`src/rtl/pcie_arbitro_tx.sv`:
```
// rtl/pcie_arbitro_tx.sv - round-robin merger of class FIFOs 4..7 into one re-tagged egress stream
module pcie_arbitro_tx #(
  parameter int TAMANO_DATOS = 12,
  parameter int UMBRALES_L_H = 8,
  parameter int CNT_W        = 5
) (
  input  logic                    clk,
  input  logic                    reset,
  input  logic                    init,
  input  logic [UMBRALES_L_H-1:0] umbral_L,
  input  logic [UMBRALES_L_H-1:0] umbral_H,
  input  logic [TAMANO_DATOS-1:0] data_in4,
  input  logic [TAMANO_DATOS-1:0] data_in5,
  input  logic [TAMANO_DATOS-1:0] data_in6,
  input  logic [TAMANO_DATOS-1:0] data_in7,
  input  logic [3:0]              empty,
  input  logic                    almost_full_out,
  input  logic                    full_out,
  input  logic                    req,
  input  logic [2:0]              idx,
  output logic [3:0]              pop,
  output logic                    push,
  output logic [TAMANO_DATOS-1:0] data_out,
  output logic [UMBRALES_L_H-1:0] umbral_L_out,
  output logic [UMBRALES_L_H-1:0] umbral_H_out,
  output logic [2:0]              estado,
  output logic                    error_out,
  output logic [CNT_W-1:0]        contador,
  output logic                    valid_contador
);

  typedef enum logic [2:0] {
    S_RESET  = 3'd0,
    S_INIT   = 3'd1,
    S_IDLE   = 3'd2,
    S_ACTIVE = 3'd3,
    S_ERROR  = 3'd4
  } state_t;

  localparam logic [CNT_W-1:0] CNT_ONE = CNT_W'(1);

  state_t                  state;
  logic [1:0]              rr_ptr;
  logic [1:0]              push_idx;
  logic [1:0]              grant_idx;
  logic [1:0]              cand;
  logic                    grant_found;
  logic                    pop_en;
  logic                    overflow;
  logic [TAMANO_DATOS-3:0] data_sel;
  logic [TAMANO_DATOS-1:0] fresh_word;
  logic [TAMANO_DATOS-1:0] data_hold;
  logic [CNT_W-1:0]        cnt [4];
  logic [CNT_W-1:0]        cnt_total;
  logic                    unused_tags;

  // The incoming tag bits are discarded; the tag is rebuilt from the grant index.
  assign unused_tags = ^{data_in4[TAMANO_DATOS-1:TAMANO_DATOS-2], data_in5[TAMANO_DATOS-1:TAMANO_DATOS-2],
                         data_in6[TAMANO_DATOS-1:TAMANO_DATOS-2], data_in7[TAMANO_DATOS-1:TAMANO_DATOS-2]};

  assign estado   = state;
  assign overflow = push & full_out;

  // Round-robin scan: first non-empty class starting at rr_ptr, wrapping modulo 4.
  always_comb begin
    grant_found = 1'b0;
    grant_idx   = 2'd0;
    cand        = 2'd0;
    for (int k = 0; k < 4; k++) begin
      cand = rr_ptr + 2'(k);
      if (!grant_found && !empty[cand]) begin
        grant_found = 1'b1;
        grant_idx   = cand;
      end
    end
  end

  // Pop is decided in the same cycle so the FIFO's empty flag is current on the next scan;
  // an overflowing push also suppresses any new pop so no extra word is lost.
  assign pop_en = (state == S_ACTIVE) && !almost_full_out && grant_found && !overflow;
  assign pop    = pop_en ? 4'(4'b0001 << grant_idx) : 4'b0000;

  // Select the registered read data of the class granted in the previous cycle.
  always_comb begin
    data_sel = data_in4[TAMANO_DATOS-3:0];
    case (push_idx)
      2'd0: data_sel = data_in4[TAMANO_DATOS-3:0];
      2'd1: data_sel = data_in5[TAMANO_DATOS-3:0];
      2'd2: data_sel = data_in6[TAMANO_DATOS-3:0];
      2'd3: data_sel = data_in7[TAMANO_DATOS-3:0];
      default: data_sel = data_in4[TAMANO_DATOS-3:0];
    endcase
  end

  assign fresh_word = {push_idx, data_sel};
  assign data_out   = push ? fresh_word : data_hold;

  // Control FSM, round-robin pointer, push pipeline stage and threshold latches.
  always_ff @(posedge clk) begin
    if (reset) begin
      state        <= S_RESET;
      rr_ptr       <= 2'd0;
      push         <= 1'b0;
      push_idx     <= 2'd0;
      data_hold    <= '0;
      umbral_L_out <= '0;
      umbral_H_out <= '0;
      error_out    <= 1'b0;
    end else begin
      push <= pop_en;
      if (pop_en) begin
        push_idx <= grant_idx;
        rr_ptr   <= grant_idx + 2'd1;
      end
      if (push) begin
        data_hold <= fresh_word;
      end
      case (state)
        S_RESET: state <= S_INIT;
        S_INIT: begin
          umbral_L_out <= umbral_L;
          umbral_H_out <= umbral_H;
          if (!init) state <= S_IDLE;
        end
        S_IDLE: begin
          if (overflow) begin
            state     <= S_ERROR;
            error_out <= 1'b1;
          end else if (init) begin
            state <= S_INIT;
          end else if (!(&empty)) begin
            state <= S_ACTIVE;
          end
        end
        S_ACTIVE: begin
          if (overflow) begin
            state     <= S_ERROR;
            error_out <= 1'b1;
          end else if ((&empty) && !push) begin
            state <= S_IDLE;
          end
        end
        S_ERROR: error_out <= 1'b1;
        default: state <= S_RESET;
      endcase
    end
  end

  // Per-class and total push counters plus the one-cycle counter read port.
  always_ff @(posedge clk) begin
    if (reset) begin
      for (int k = 0; k < 4; k++) cnt[k] <= '0;
      cnt_total      <= '0;
      contador       <= '0;
      valid_contador <= 1'b0;
    end else begin
      if (push) begin
        cnt[push_idx] <= cnt[push_idx] + CNT_ONE;
        cnt_total     <= cnt_total + CNT_ONE;
      end
      valid_contador <= req;
      if (req) begin
        if (!idx[2]) contador <= cnt[idx[1:0]];
        else if (idx[1:0] == 2'd0) contador <= cnt_total;
        else contador <= '0;
      end
    end
  end

endmodule

```
`config.mk`:
```
export PLATFORM = ihp-sg13g2
export DESIGN_NAME = pcie_arbitro_tx
export DESIGN_NICKNAME = d
export VERILOG_FILES = /design/src/rtl/pcie_arbitro_tx.sv
export SDC_FILE = /design/constraint.sdc
export NUM_CORES = 1
export LEC_CHECK = 0
export BUFFER_PORTS_ARGS = -buffer_cell sg13g2_buf_4
export CAP_MARGIN = 5
export CORE_UTILIZATION = 40
export DETAILED_ROUTE_END_ITERATION = 7
export PLACE_DENSITY = 0.76
export SLEW_MARGIN = 0
export SYNTH_ARGS = -nofsm -noshare
export SYNTH_HDL_FRONTEND = slang
export SYNTH_SLANG_ARGS = --single-unit
export TNS_END_PERCENT = 100
```
`constraint.sdc`:
```
create_clock -name clk -period 3.16 [get_ports clk]
set_clock_uncertainty 0.1 [all_clocks]
set_input_delay 0.632 -clock clk [delete_from_list [all_inputs] [get_ports clk]]
set_output_delay 0.632 -clock clk [all_outputs]
set_load 0.005 [all_outputs]
```
### Word-level counts from Yosys, hierarchy flattened

Memory sizes are Yosys's and may differ from the RTL's. A register that Yosys moved wholly into a read port is not among the register bits.
Index checks and enable logic that the tools add are counted.

* output and inout bits: 43
* word-level logic and storage cells: 100
* bits of input ports: 77
* memory bits (writable): 20
* register bits after elaboration: 48
* memories: 1

* magnitude comparators: 4
* eq/ne operators: 11
* bitwise logic cells: 2
* multiplexer cells: 40
* shift operators: 1
* reduce and logical (&&, ||, !) cells: 24
* add/subtract/negate cells: 6

Memory list
* cnt: words 4, width 5, rd ports 2, clocked after Yosys merged registers in 1, wr ports 4, line 53 `logic [CNT_W-1:0] cnt [4];`

Operators with widths (number)
* $pmux W10 S4: 1
* $mux W3: 6
* $mux W1: 15
* $mux W5: 3
* $pmux W3 S5: 1
* $mux W2: 7
* $lt A2 B3 Y1 const B: 4
* $mux W12: 1
* $add A5 B1 Y5 const B: 2
* $bmux W1 S2: 4
* $logic_not A1 Y1: 8
* $reduce_and A4 Y1: 2
* $logic_and A1 B1 Y1: 7
* $eq A3 B2 Y1 const B: 2
* $reduce_or A5 Y1: 1
* $add A2 B1 Y2 const B: 2
* $add A2 B2 Y2 const B: 2
* $eq A2 B2 Y1 const B: 2
* $logic_not A2 Y1: 2
* $mux W4: 1
* $ne A4 B4 Y1 const B: 1
* $shl A1 B2 Y4 const A: 1
* $eq A3 B1 Y1 const B: 1
* $eq A3 B3 Y1 const B: 1
* other kinds (11): 11

### Depth between registers and ports, before layout

Gate-level depths: netlist (run 1).

* depth in word-level cells: 16
* depth in mapped cells: 7
* mapped depth without buffers: 5

### Worst setup path before layout (run 1)

No wires, ideal clock.

* kind: input -> output
* start point: in full_out
* end point: out pop[1]
* path slack: 1.247 ns
* stages on the path: 5
* arrival: 1.181 ns
* path buffers: 0
* cell sequence: nand2_1 > nand4_1 > inv_1 > nand2b_1 > nor2_1

* longest elaborated chain between the ends: 4

RTL lines
* start: declaration: line 18 `input logic full_out,`
* $and A1 B1 Y1: line 62 `assign overflow = push & full_out;`
* $logic_not A1 Y1: line 80 `assign pop_en = (state == S_ACTIVE) && !almost_full_out && grant_found && !overflow;`
* $logic_and A1 B1 Y1: line 80
* $mux W4: line 81 `assign pop = pop_en ? 4'(4'b0001 << grant_idx) : 4'b0000;`
* end: declaration: line 21 `output logic [3:0] pop,`

No other way between the ends.

### Worst setup path after layout (run 1)

* start point: reg push_idx[1]
* end point: out data_out[4]

* longest elaborated chain between the ends: 3
* elaborated cells on any way between the ends: 6
* those cells by class: eq/ne (3); mux (2); reduce/logical (1)

RTL lines
* start: declaration: line 44 `logic [1:0] push_idx;`
* start signal: assignment: line 112 `push_idx <= grant_idx;`
* $eq A2 B2 Y1, or another cell as far along: line 86 `case (push_idx)`
* $pmux W10 S4 *: line 86
* $mux W12 *
* end: declaration: line 23 `output logic [TAMANO_DATOS-1:0] data_out,`

Mark *: on every way between the ends. The rest lies on a longest branch, timed or not.

==> impl_metrics.toml, run 1 <==
[cells_and_area]
nets = 636
drive_gt1_frac = 0.229
mostFrequentLayoutCell = "buf_4"
fillerInstances = 847
diodes = 0
final_cell_mix = "buf_4, dfrbpq_1, tiehi, nand2_1, nor2_1"
final_util = 0.572
synthToLayoutAreaGrowth_pct = 38.0

[timing]
hold_ws_ns = 0.198
fin_setup_tns_ns = 0
worst_slack_ns = 0.919
rsz0062_at_grt = "no"
post-route-period-util = 0.709
drv_fanout = 1
finalHoldViolCount = 0
worst_slew_margin_rel = 0.859
worst_pin_slew_ns = 0.355
finalSetupViolCount = 0
fin_crit_ns = 2.24
slew_viol_final = 0
fmax_ghz = 0.446

[cts]
clock_latency_ns = 0.33
cts_max_level = 4
clk_pin_slew_ns = 0.03
cts.sinks = 70
ctsHoldBuffers = 0
cts_tree = "done"
ctsRootBufferMaster = "buf_4"
cts_setup_buffers = 0
post_cts_resize_count = 0
cts_buffers = 17
clockBufferDepth = 2

[pwr]
intPower_w = 0.00171
power_switching_w = 0.000315
clock_power_share = 0.313
ir_worst_vdd_mv = 1.39
p_leak_nw = 489
power.density_mw_per_mm2 = 221
p_seq_frac = 0.611
sw_frac_of_total = 0.156
combPwrFrac = 0.077

[yosys]
yosys_warnings = 1
synth-seq-cells = 70
syn_area_mm2 = 0.00663
postSynthAreaPerCell_um2 = 18.5
synth.distinct_cells = 26
postSynthCellCount = 359
ys_seq_area_frac = 0.517

[floorplanning]
die_x_um = 164
num_rows = 33
dieArea_mm2 = 0.0268
taps = 0
ioPinCount = 120
coreArea_mm2 = 0.0160
start_util = 0.415
die_h_um = 164

[worst_setup_path]
path_cells = "buf_1, mux4_1, mux2_1, buf_4"
rr_endpoint = "cnt[0][4]"
crit_buf_inv = 2
path_max_fanout = 8
reg2reg_depth = 5
path_class = "reg -> out"
cp-end-kind = "primary output"
cp_slowest_stage_delay_ns = 0.34
critPathLaunch = "push_idx[1]"
timing.critical_path.arrival_ns = 1.51
r2r_slack_ns = 1.73
path_delay_family = "multiplexers"
startpoint_type = "register"
crit_required_ns = 2.43
cpMaxStageDelayCell = "buf_1"

[grt]
grt_util_all_layers = 0.0698
grt_antenna_before_repair = 0
grt_max_degree = 17
grt_pass1_wl_mm = 21.0
overflow = 0
grt_pass1_vias = 3155

[route]
drc_errors = 0
drtAntennaViolNets = 0
first_pass_iters = 4
wl_per_cell_um = 23.4
drt_iter0_markers = 156
vias_per_cell = 5.25
num_vias = 2978
routed_wl_mm = 13.3

[worst_hold_path]
min_to = "error_out"
worst_hold_path_type = "reg -> reg"
whs_path_depth = 2
hp-start = "error_out"

[flow_run]
maxCapViolations = 0

[place]
hpwl_mm = 11.0
place_congestion = 0.555
io_buffers = 111
dp_worst_setup_slack_ns = 0.905

[run_status]
outcome = "complete, but fails checks"
violations = "max-fanout violations"
cell families after synthesis:
kind of cell              synth area share
and+or+nand+nor                      0.189
other                              0.00109
xor gates and xnor gates            0.0219
DFF                                  0.517
buffers and inverters               0.0408
muxes                                0.145
AOI/OAI and AO/OA                   0.0849
worst register-to-register path, delay by kind of cell (launching register included):
kind,cells,stage delay (ns)
simple gates,2,0.19
xor+xnor,1,0.18
compound gates,1,0.10
mux,1,0.38
flops,1,0.34
synth_stat cells:
master / instances / area, µm²
buf_1: 18 / 131
nand3b_1: 1 / 12.7
a21oi_1: 37 / 336
buf_2: 5 / 45.4
inv_1: 9 / 49.0
nand3_1: 16 / 145
nor2b_1: 11 / 99.8
nand4_1: 3 / 32.7
and3_1: 3 / 38.1
or2_1: 1 / 9.07
nor3_1: 6 / 54.4
mux4_1: 20 / 762
dfrbpq_1: 70 / 3430
nor4_1: 1 / 10.9
tiehi: 1 / 7.26
mux2_1: 11 / 200
nor2_1: 40 / 290
buf_16: 1 / 45.4
and2_1: 14 / 127
xnor2_1: 5 / 72.6
nor2_2: 1 / 10.9
nand2_1: 44 / 319
nand2b_1: 10 / 90.7
nand2_2: 1 / 10.9
o21ai_1: 25 / 227
xor2_1: 5 / 72.6
sequential cells by signal (all words and copies together), names as in the netlist, named ones only:
name	count
valid_contador	1
estado	3
error_out	1
data_hold	12
push	1
rr_ptr	2
umbral_L_out	8
umbral_H_out	8
cnt_total	5
push_idx	2
contador	5
cnt	20
how the worst max path moves through the flow:
stage / end / depth (start not counted)
5_1_grt: pop[3] / 6
3_5_place_dp: pop[1] / 7
6_report: data_out[4] / 4
3_3_place_gp: pop[1] / 7
4_1_cts: data_out[4] / 4
2_1_floorplan: pop[1] / 5
power by group through the flow:
stage / Clock, W / Sequential, W / Combinational (W)
3_3_place_gp: 0 / 0.00125 / 0.000150
5_1_grt: 0.000691 / 0.00124 / 0.000169
6_report: 0.000632 / 0.00123 / 0.000155
3_5_place_dp: 0 / 0.00125 / 0.000154
4_1_cts: 0.000650 / 0.00123 / 0.000155
2_1_floorplan: 0 / 0.00124 / 0.0000685
through the flow:
stage                     total power [W]  cell area, µm²  cells
after global placement            0.00140            8700    540
after global routing              0.00210            9150    567
after floorplan                   0.00131            7130    428
after CTS                         0.00204            9150    567
final                             0.00202            9150    567
after detailed placement          0.00140            8700    540
cell type report:
cell class | count | area (µm²) | share of cell area
sequential | 70 | 3430 | 0.375
multi-input combinational | 255 | 2920 | 0.319
timing repair buffer | 136 | 1790 | 0.196
tie | 70 | 508 | 0.0555
clock buffer | 17 | 392 | 0.0428
clock inverter | 10 | 54.4 | 0.00595
inverter | 9 | 49.0 | 0.00536
per-layer routing:
layer | routed length (µm) | track usage
Metal5 | 0 | 0
Metal4 | 183 | 0
Metal3 | 5620 | 0.108
Metal2 | 7450 | 0.179
(Power assumes the default switching activity.)
==> run 2: changes to the inputs <==
PLACE_DENSITY = 0.78   (was 0.76)
clock period = 1.9 ns   (was 3.16 ns; I/O delays follow)
==> run 2 against run 1 <==
  * Clock power up 66%
  * Via count up 1.4%
  * Worst setup slack worse by 0.79 ns
  * The flow still finishes with violations (max-fanout violations)
  * Hold slack got worse by 0.085 ns
  * Critical path depth rose by 2
  * First-iteration DRC count decreased by 11%
  * Sequential share of layout area fell by 0.15 points
  * Sequential power increased by 67%
  * Die area unchanged
  * Critical endpoint is now pop[1]
==> impl_metrics.toml, run 2 (synthesis results as in run 1) <==
[run_status]
outcome = "complete, but fails checks"
violations = "max-fanout violations"

[place]
place_congestion = 0.562
hpwl_mm = 11.2
io_buffers = 111
dp_cells = 543

[pwr]
power_switching_w = 0.000529
p_total_w = 0.00337
p_seq_frac = 0.610
intPower_w = 0.00284
ir_worst_vdd_mv = 4.68
combPwrFrac = 0.077
power.density_mw_per_mm2 = 367
p_leak_nw = 484
sw_frac_of_total = 0.157
clock_power_share = 0.313

[cells_and_area]
final_cell_mix = "buf_4, tiehi, dfrbpq_1, nand2_1, nor2_1"
synthToLayoutAreaGrowth_pct = 38.6
mostFrequentLayoutCell = "buf_4"
drive_gt1_frac = 0.235
top_register = "cnt"
reg.largest.list = "cnt x20, data_hold x12"
largest_reg_flops = 20
final_cells = 571
diodes = 0
nets = 640

[grt]
grt_max_degree = 17
grt_use_metal3 = 0.114
gr-max-usage-layer = "Metal2"
grt_pass1_wl_mm = 21.4
overflow = 0
gr-usage-metal4 = 0.000171
grt_use_metal2 = 0.182
grt_antenna_before_repair = 0
grt_util_all_layers = 0.0722
grt_pass1_vias = 3232

[cts]
cts_tree = "done"
ctsHoldBuffers = 0
cts_max_level = 4
cts_buffers = 17
ctsRootBufferMaster = "buf_4"
cts.sinks = 70
clk_pin_slew_ns = 0.03
clock_latency_ns = 0.33
clockBufferDepth = 2

[route]
vias_per_cell = 5.29
wirelength_metal2_mm = 7.63
routed_wl_mm = 13.6
wl_metal3_mm = 5.93
num_vias = 3021
wl_per_cell_um = 23.9
drtAntennaViolNets = 0
drc_errors = 0
wl_metal4_um = 77
drt_iter0_markers = 139
first_pass_iters = 4

[floorplanning]
taps = 0
die_h_um = 164
ioPinCount = 120
coreArea_mm2 = 0.0160
die_x_um = 164
num_rows = 33
start_util = 0.415
dieArea_mm2 = 0.0268

[timing]
fmax_ghz = 0.563
finalSetupViolCount = 0
fin_setup_tns_ns = 0
post-route-period-util = 0.935
rsz0062_at_grt = "no"
worst_pin_slew_ns = 0.285
slew_viol_final = 0
drv_fanout = 1
fin_crit_ns = 1.78
finalHoldViolCount = 0
worst_slew_margin_rel = 0.886

[worst_setup_path]
cp_slowest_stage_delay_ns = 0.25
startpoint_type = "register"
path_class = "reg -> out"
cp-end-kind = "primary output"
path_delay_family = "simple AND/OR/NAND/NOR gates"
path_max_fanout = 7
cpMaxStageDelayCell = "dfrbpq_1"
path_cells = "nor2b_1, nand4_1, inv_2, nand2b_1, nor2_1, buf_4"
crit_required_ns = 1.42
crit_buf_inv = 2
timing.critical_path.arrival_ns = 1.30

[worst_hold_path]
worst_hold_path_type = "in -> reg"

[flow_run]
maxCapViolations = 0
-- run 2: repair_timing --
item | CTS | global route
gates resized for setup | 0 | 2
setup endpoints to repair | 0 | 5
setup buffers | 0 | 1
-- run 2: area by class of cell --
cell class              count  area (µm²)
fillers                   860        6800
multi-input cells         255        2920
flip-flops and latches     70        3430
clock inverters            10        54.4
tie cells                  70         508
inverters                   9        50.8
clock buffers              17         392
repair buffers            140        1830
-- run 2: per-layer routing --
layer / share of wire / up-vias
Metal1: - / 1653
Metal2: 0.56 / 1350
Metal3: 0.43 / 18
Metal4: 0.0056 / 0
Metal5: 0 / -
-- run 2: metrics by stage --
step                hold slack [ns]  instance area [µm²]   util  setup WS [ns]
floorplan                     0.178                 7130      -          0.491
global placement              0.184                 8730  0.546          0.316
detailed placement            0.195                 8730  0.546          0.307
CTS                           0.100                 9180  0.574         0.0516
global route                 0.0886                 9190  0.575        0.00178
finish                        0.114                 9190  0.575          0.124
-- run 2: worst register-to-register path, delay by kind of cell, from the launching register on --
family | cells | stage delay (ns)
AOI/OAI and AO/OA | 2 | 0.16
buffers and inverters | 2 | 0.40
DFF | 1 | 0.27
and+or+nand+nor | 2 | 0.48
-- run 2: final timing paths --
check	cells past startpoint	endpoint	slack (ns)	from
min reg2reg	2	error_out	0.20	error_out
min	2	valid_contador	0.11	req
max reg2reg	6	cnt[0][4]	0.37	push
max	6	pop[1]	0.12	estado[0]
-- run 2: power groups by stage --
stage	combinational [W]	clock (W)	sequential, W
after floorplan	0.000114	0	0.00207
after global placement	0.000250	0	0.00207
after detailed placement	0.000258	0	0.00207
after CTS	0.000259	0.00108	0.00205
after global routing	0.000283	0.00115	0.00205
final	0.000260	0.00105	0.00205
==> run 3: changes to the inputs <==
==> constraint.sdc (replaced) <==
create_clock -name clk -period 1.9 [get_ports clk]
set_clock_uncertainty 0.1 [all_clocks]
set_input_delay 0.285 -clock clk [delete_from_list [all_inputs] [get_ports clk]]
set_output_delay 0.285 -clock clk [all_outputs]
set_load 0.005 [all_outputs]
==> run 3 against run 2 <==
  * The run still ends with max-fanout violations unresolved
  * Core utilization up 0.22 points
  * Critical path depth stayed put
  * Hold slack got worse by 0.086 ns
  * Via count shrank 0.53%
  * Register-to-register slack improved by 0.07 ns
  * Design area grew 0.38%
  * Fmax increased by 2.4%
  * Clock power hardly changed
  * Total power about the same
  * Routed wire length is 0.44% lower
  * Global-route usage is 0.15 points lower
  * Count of clock-buffer cells in the layout unchanged
  * Critical path type unchanged
  * Highest routed layer unchanged
==> impl_metrics.toml, run 3 (synthesis results as in run 1) <==
[cts]
cts_max_level = 4
clockBufferDepth = 2
cts_tree = "done"
post_cts_resize_count = 0
ctsRootBufferMaster = "buf_4"
clk_pin_slew_ns = 0.03
clock_latency_ns = 0.33
cts_buffers = 17
cts.sinks = 70

[floorplanning]
die_h_um = 164
start_util = 0.415
dieArea_mm2 = 0.0268
die_x_um = 164
num_rows = 33
ioPinCount = 120
coreArea_mm2 = 0.0160
taps = 0

[timing]
fin_setup_tns_ns = 0
finalSetupViolCount = 0
slew_viol_final = 0
fmax_ghz = 0.577
worst_pin_slew_ns = 0.301
finalHoldViolCount = 0
worst_slew_margin_rel = 0.880
rsz0062_at_grt = "no"
drv_fanout = 1
fin_crit_ns = 1.73
hold_ws_ns = 0.0276
post-route-period-util = 0.913

[pwr]
p_leak_nw = 487
power.density_mw_per_mm2 = 365
ir_worst_vdd_mv = 3.07

[cells_and_area]
fillerInstances = 838
reg.largest.list = "cnt x20, data_hold x12"
diodes = 0
mostFrequentLayoutCell = "buf_4"
multi_input_area_mm2 = 0.00292
final_cell_mix = "buf_4, dfrbpq_1, tiehi, nand2_1, nor2_1"
nets = 641
drive_gt1_frac = 0.231
final_area_mm2 = 0.00922
largest_reg_flops = 20
top_register = "cnt"
final-seq-area_mm2 = 0.00343
final_util = 0.577
synthToLayoutAreaGrowth_pct = 39.1

[route]
wl_per_cell_um = 23.7
drtAntennaViolNets = 0
drc_errors = 0
num_vias = 3005
first_pass_iters = 4
vias_per_cell = 5.25
routed_wl_mm = 13.6
drt_iter0_markers = 169

[flow_run]
maxCapViolations = 0

[worst_setup_path]
path_max_fanout = 7
crit_required_ns = 1.51
timing.critical_path.arrival_ns = 1.35
startpoint_type = "register"
cp-end-kind = "primary output"
path_class = "reg -> out"

[run_status]
violations = "max-fanout violations"
outcome = "complete, but fails checks"

[place]
io_buffers = 111
placed_area_mm2 = 0.00871
hpwl_mm = 11.0
place_congestion = 0.562

[grt]
grt_pass1_vias = 3173
grt_max_degree = 17
grt_util_all_layers = 0.0708
grt_antenna_before_repair = 0
grt_pass1_wl_mm = 21.2
overflow = 0

[worst_hold_path]
worst_hold_path_type = "in -> reg"
run 3: cell count changes in the layout (fill, tap and decap cells not counted), sizes merged:
cell / previous run / this run
dlygate4sd3: 0 / 4
buf: 157 / 154
run 3: metal layers:
metal	global-route usage	routed length, µm
Metal4	0	120
Metal3	0.108	5750
Metal5	0	0
Metal2	0.183	7700
run 3: worst paths after layout:
path	start	to	slack, ns	depth (start not counted)
max	estado[1]	pop[3]	0.17	6
min reg2reg	error_out	error_out	0.20	2
min	umbral_L[6]	umbral_L_out[6]	0.03	3
max reg2reg	register	cnt[0][4]	0.44	5
run 3: worst max-delay path, cell delays in order, from the launching register on:
cell and delay, ns:
dfrbpq_1 0.24, nor2b_1 0.16, nand4_1 0.15, inv_1 0.13, nand2b_1 0.15, nor2_1 0.09, buf_4 0.11
run 3: metrics by stage:
stage / instances / power, W / setup slack (ns)
4_1_cts: 569 / 0.00339 / 0.127
5_1_grt: 572 / 0.00349 / 0.0222
2_1_floorplan: 428 / 0.00218 / 0.666
3_3_place_gp: 541 / 0.00232 / 0.502
6_report: 572 / 0.00337 / 0.166
3_5_place_dp: 541 / 0.00233 / 0.454
run 3: final cells by class:
type | instances | area share
clock buffer | 17 | 0.0425
clock inverter | 10 | 0.00590
inverter | 9 | 0.00531
multi-input combinational | 255 | 0.317
sequential | 70 | 0.372
tie | 70 | 0.0551
timing repair buffer | 141 | 0.203
run 3: repair_timing:
action	in CTS	in global routing
hold buffers	1	3
setup endpoints to repair	0	0
setup buffers	0	0
hold endpoints to repair	2	3
run 3: where the power goes:
group | internal [W] | switching [W] | total (W)
registers | 0.00204 | 0.0000167 | 0.00205
clock network | 0.000649 | 0.000404 | 0.00105
logic | 0.000157 | 0.000107 | 0.000264
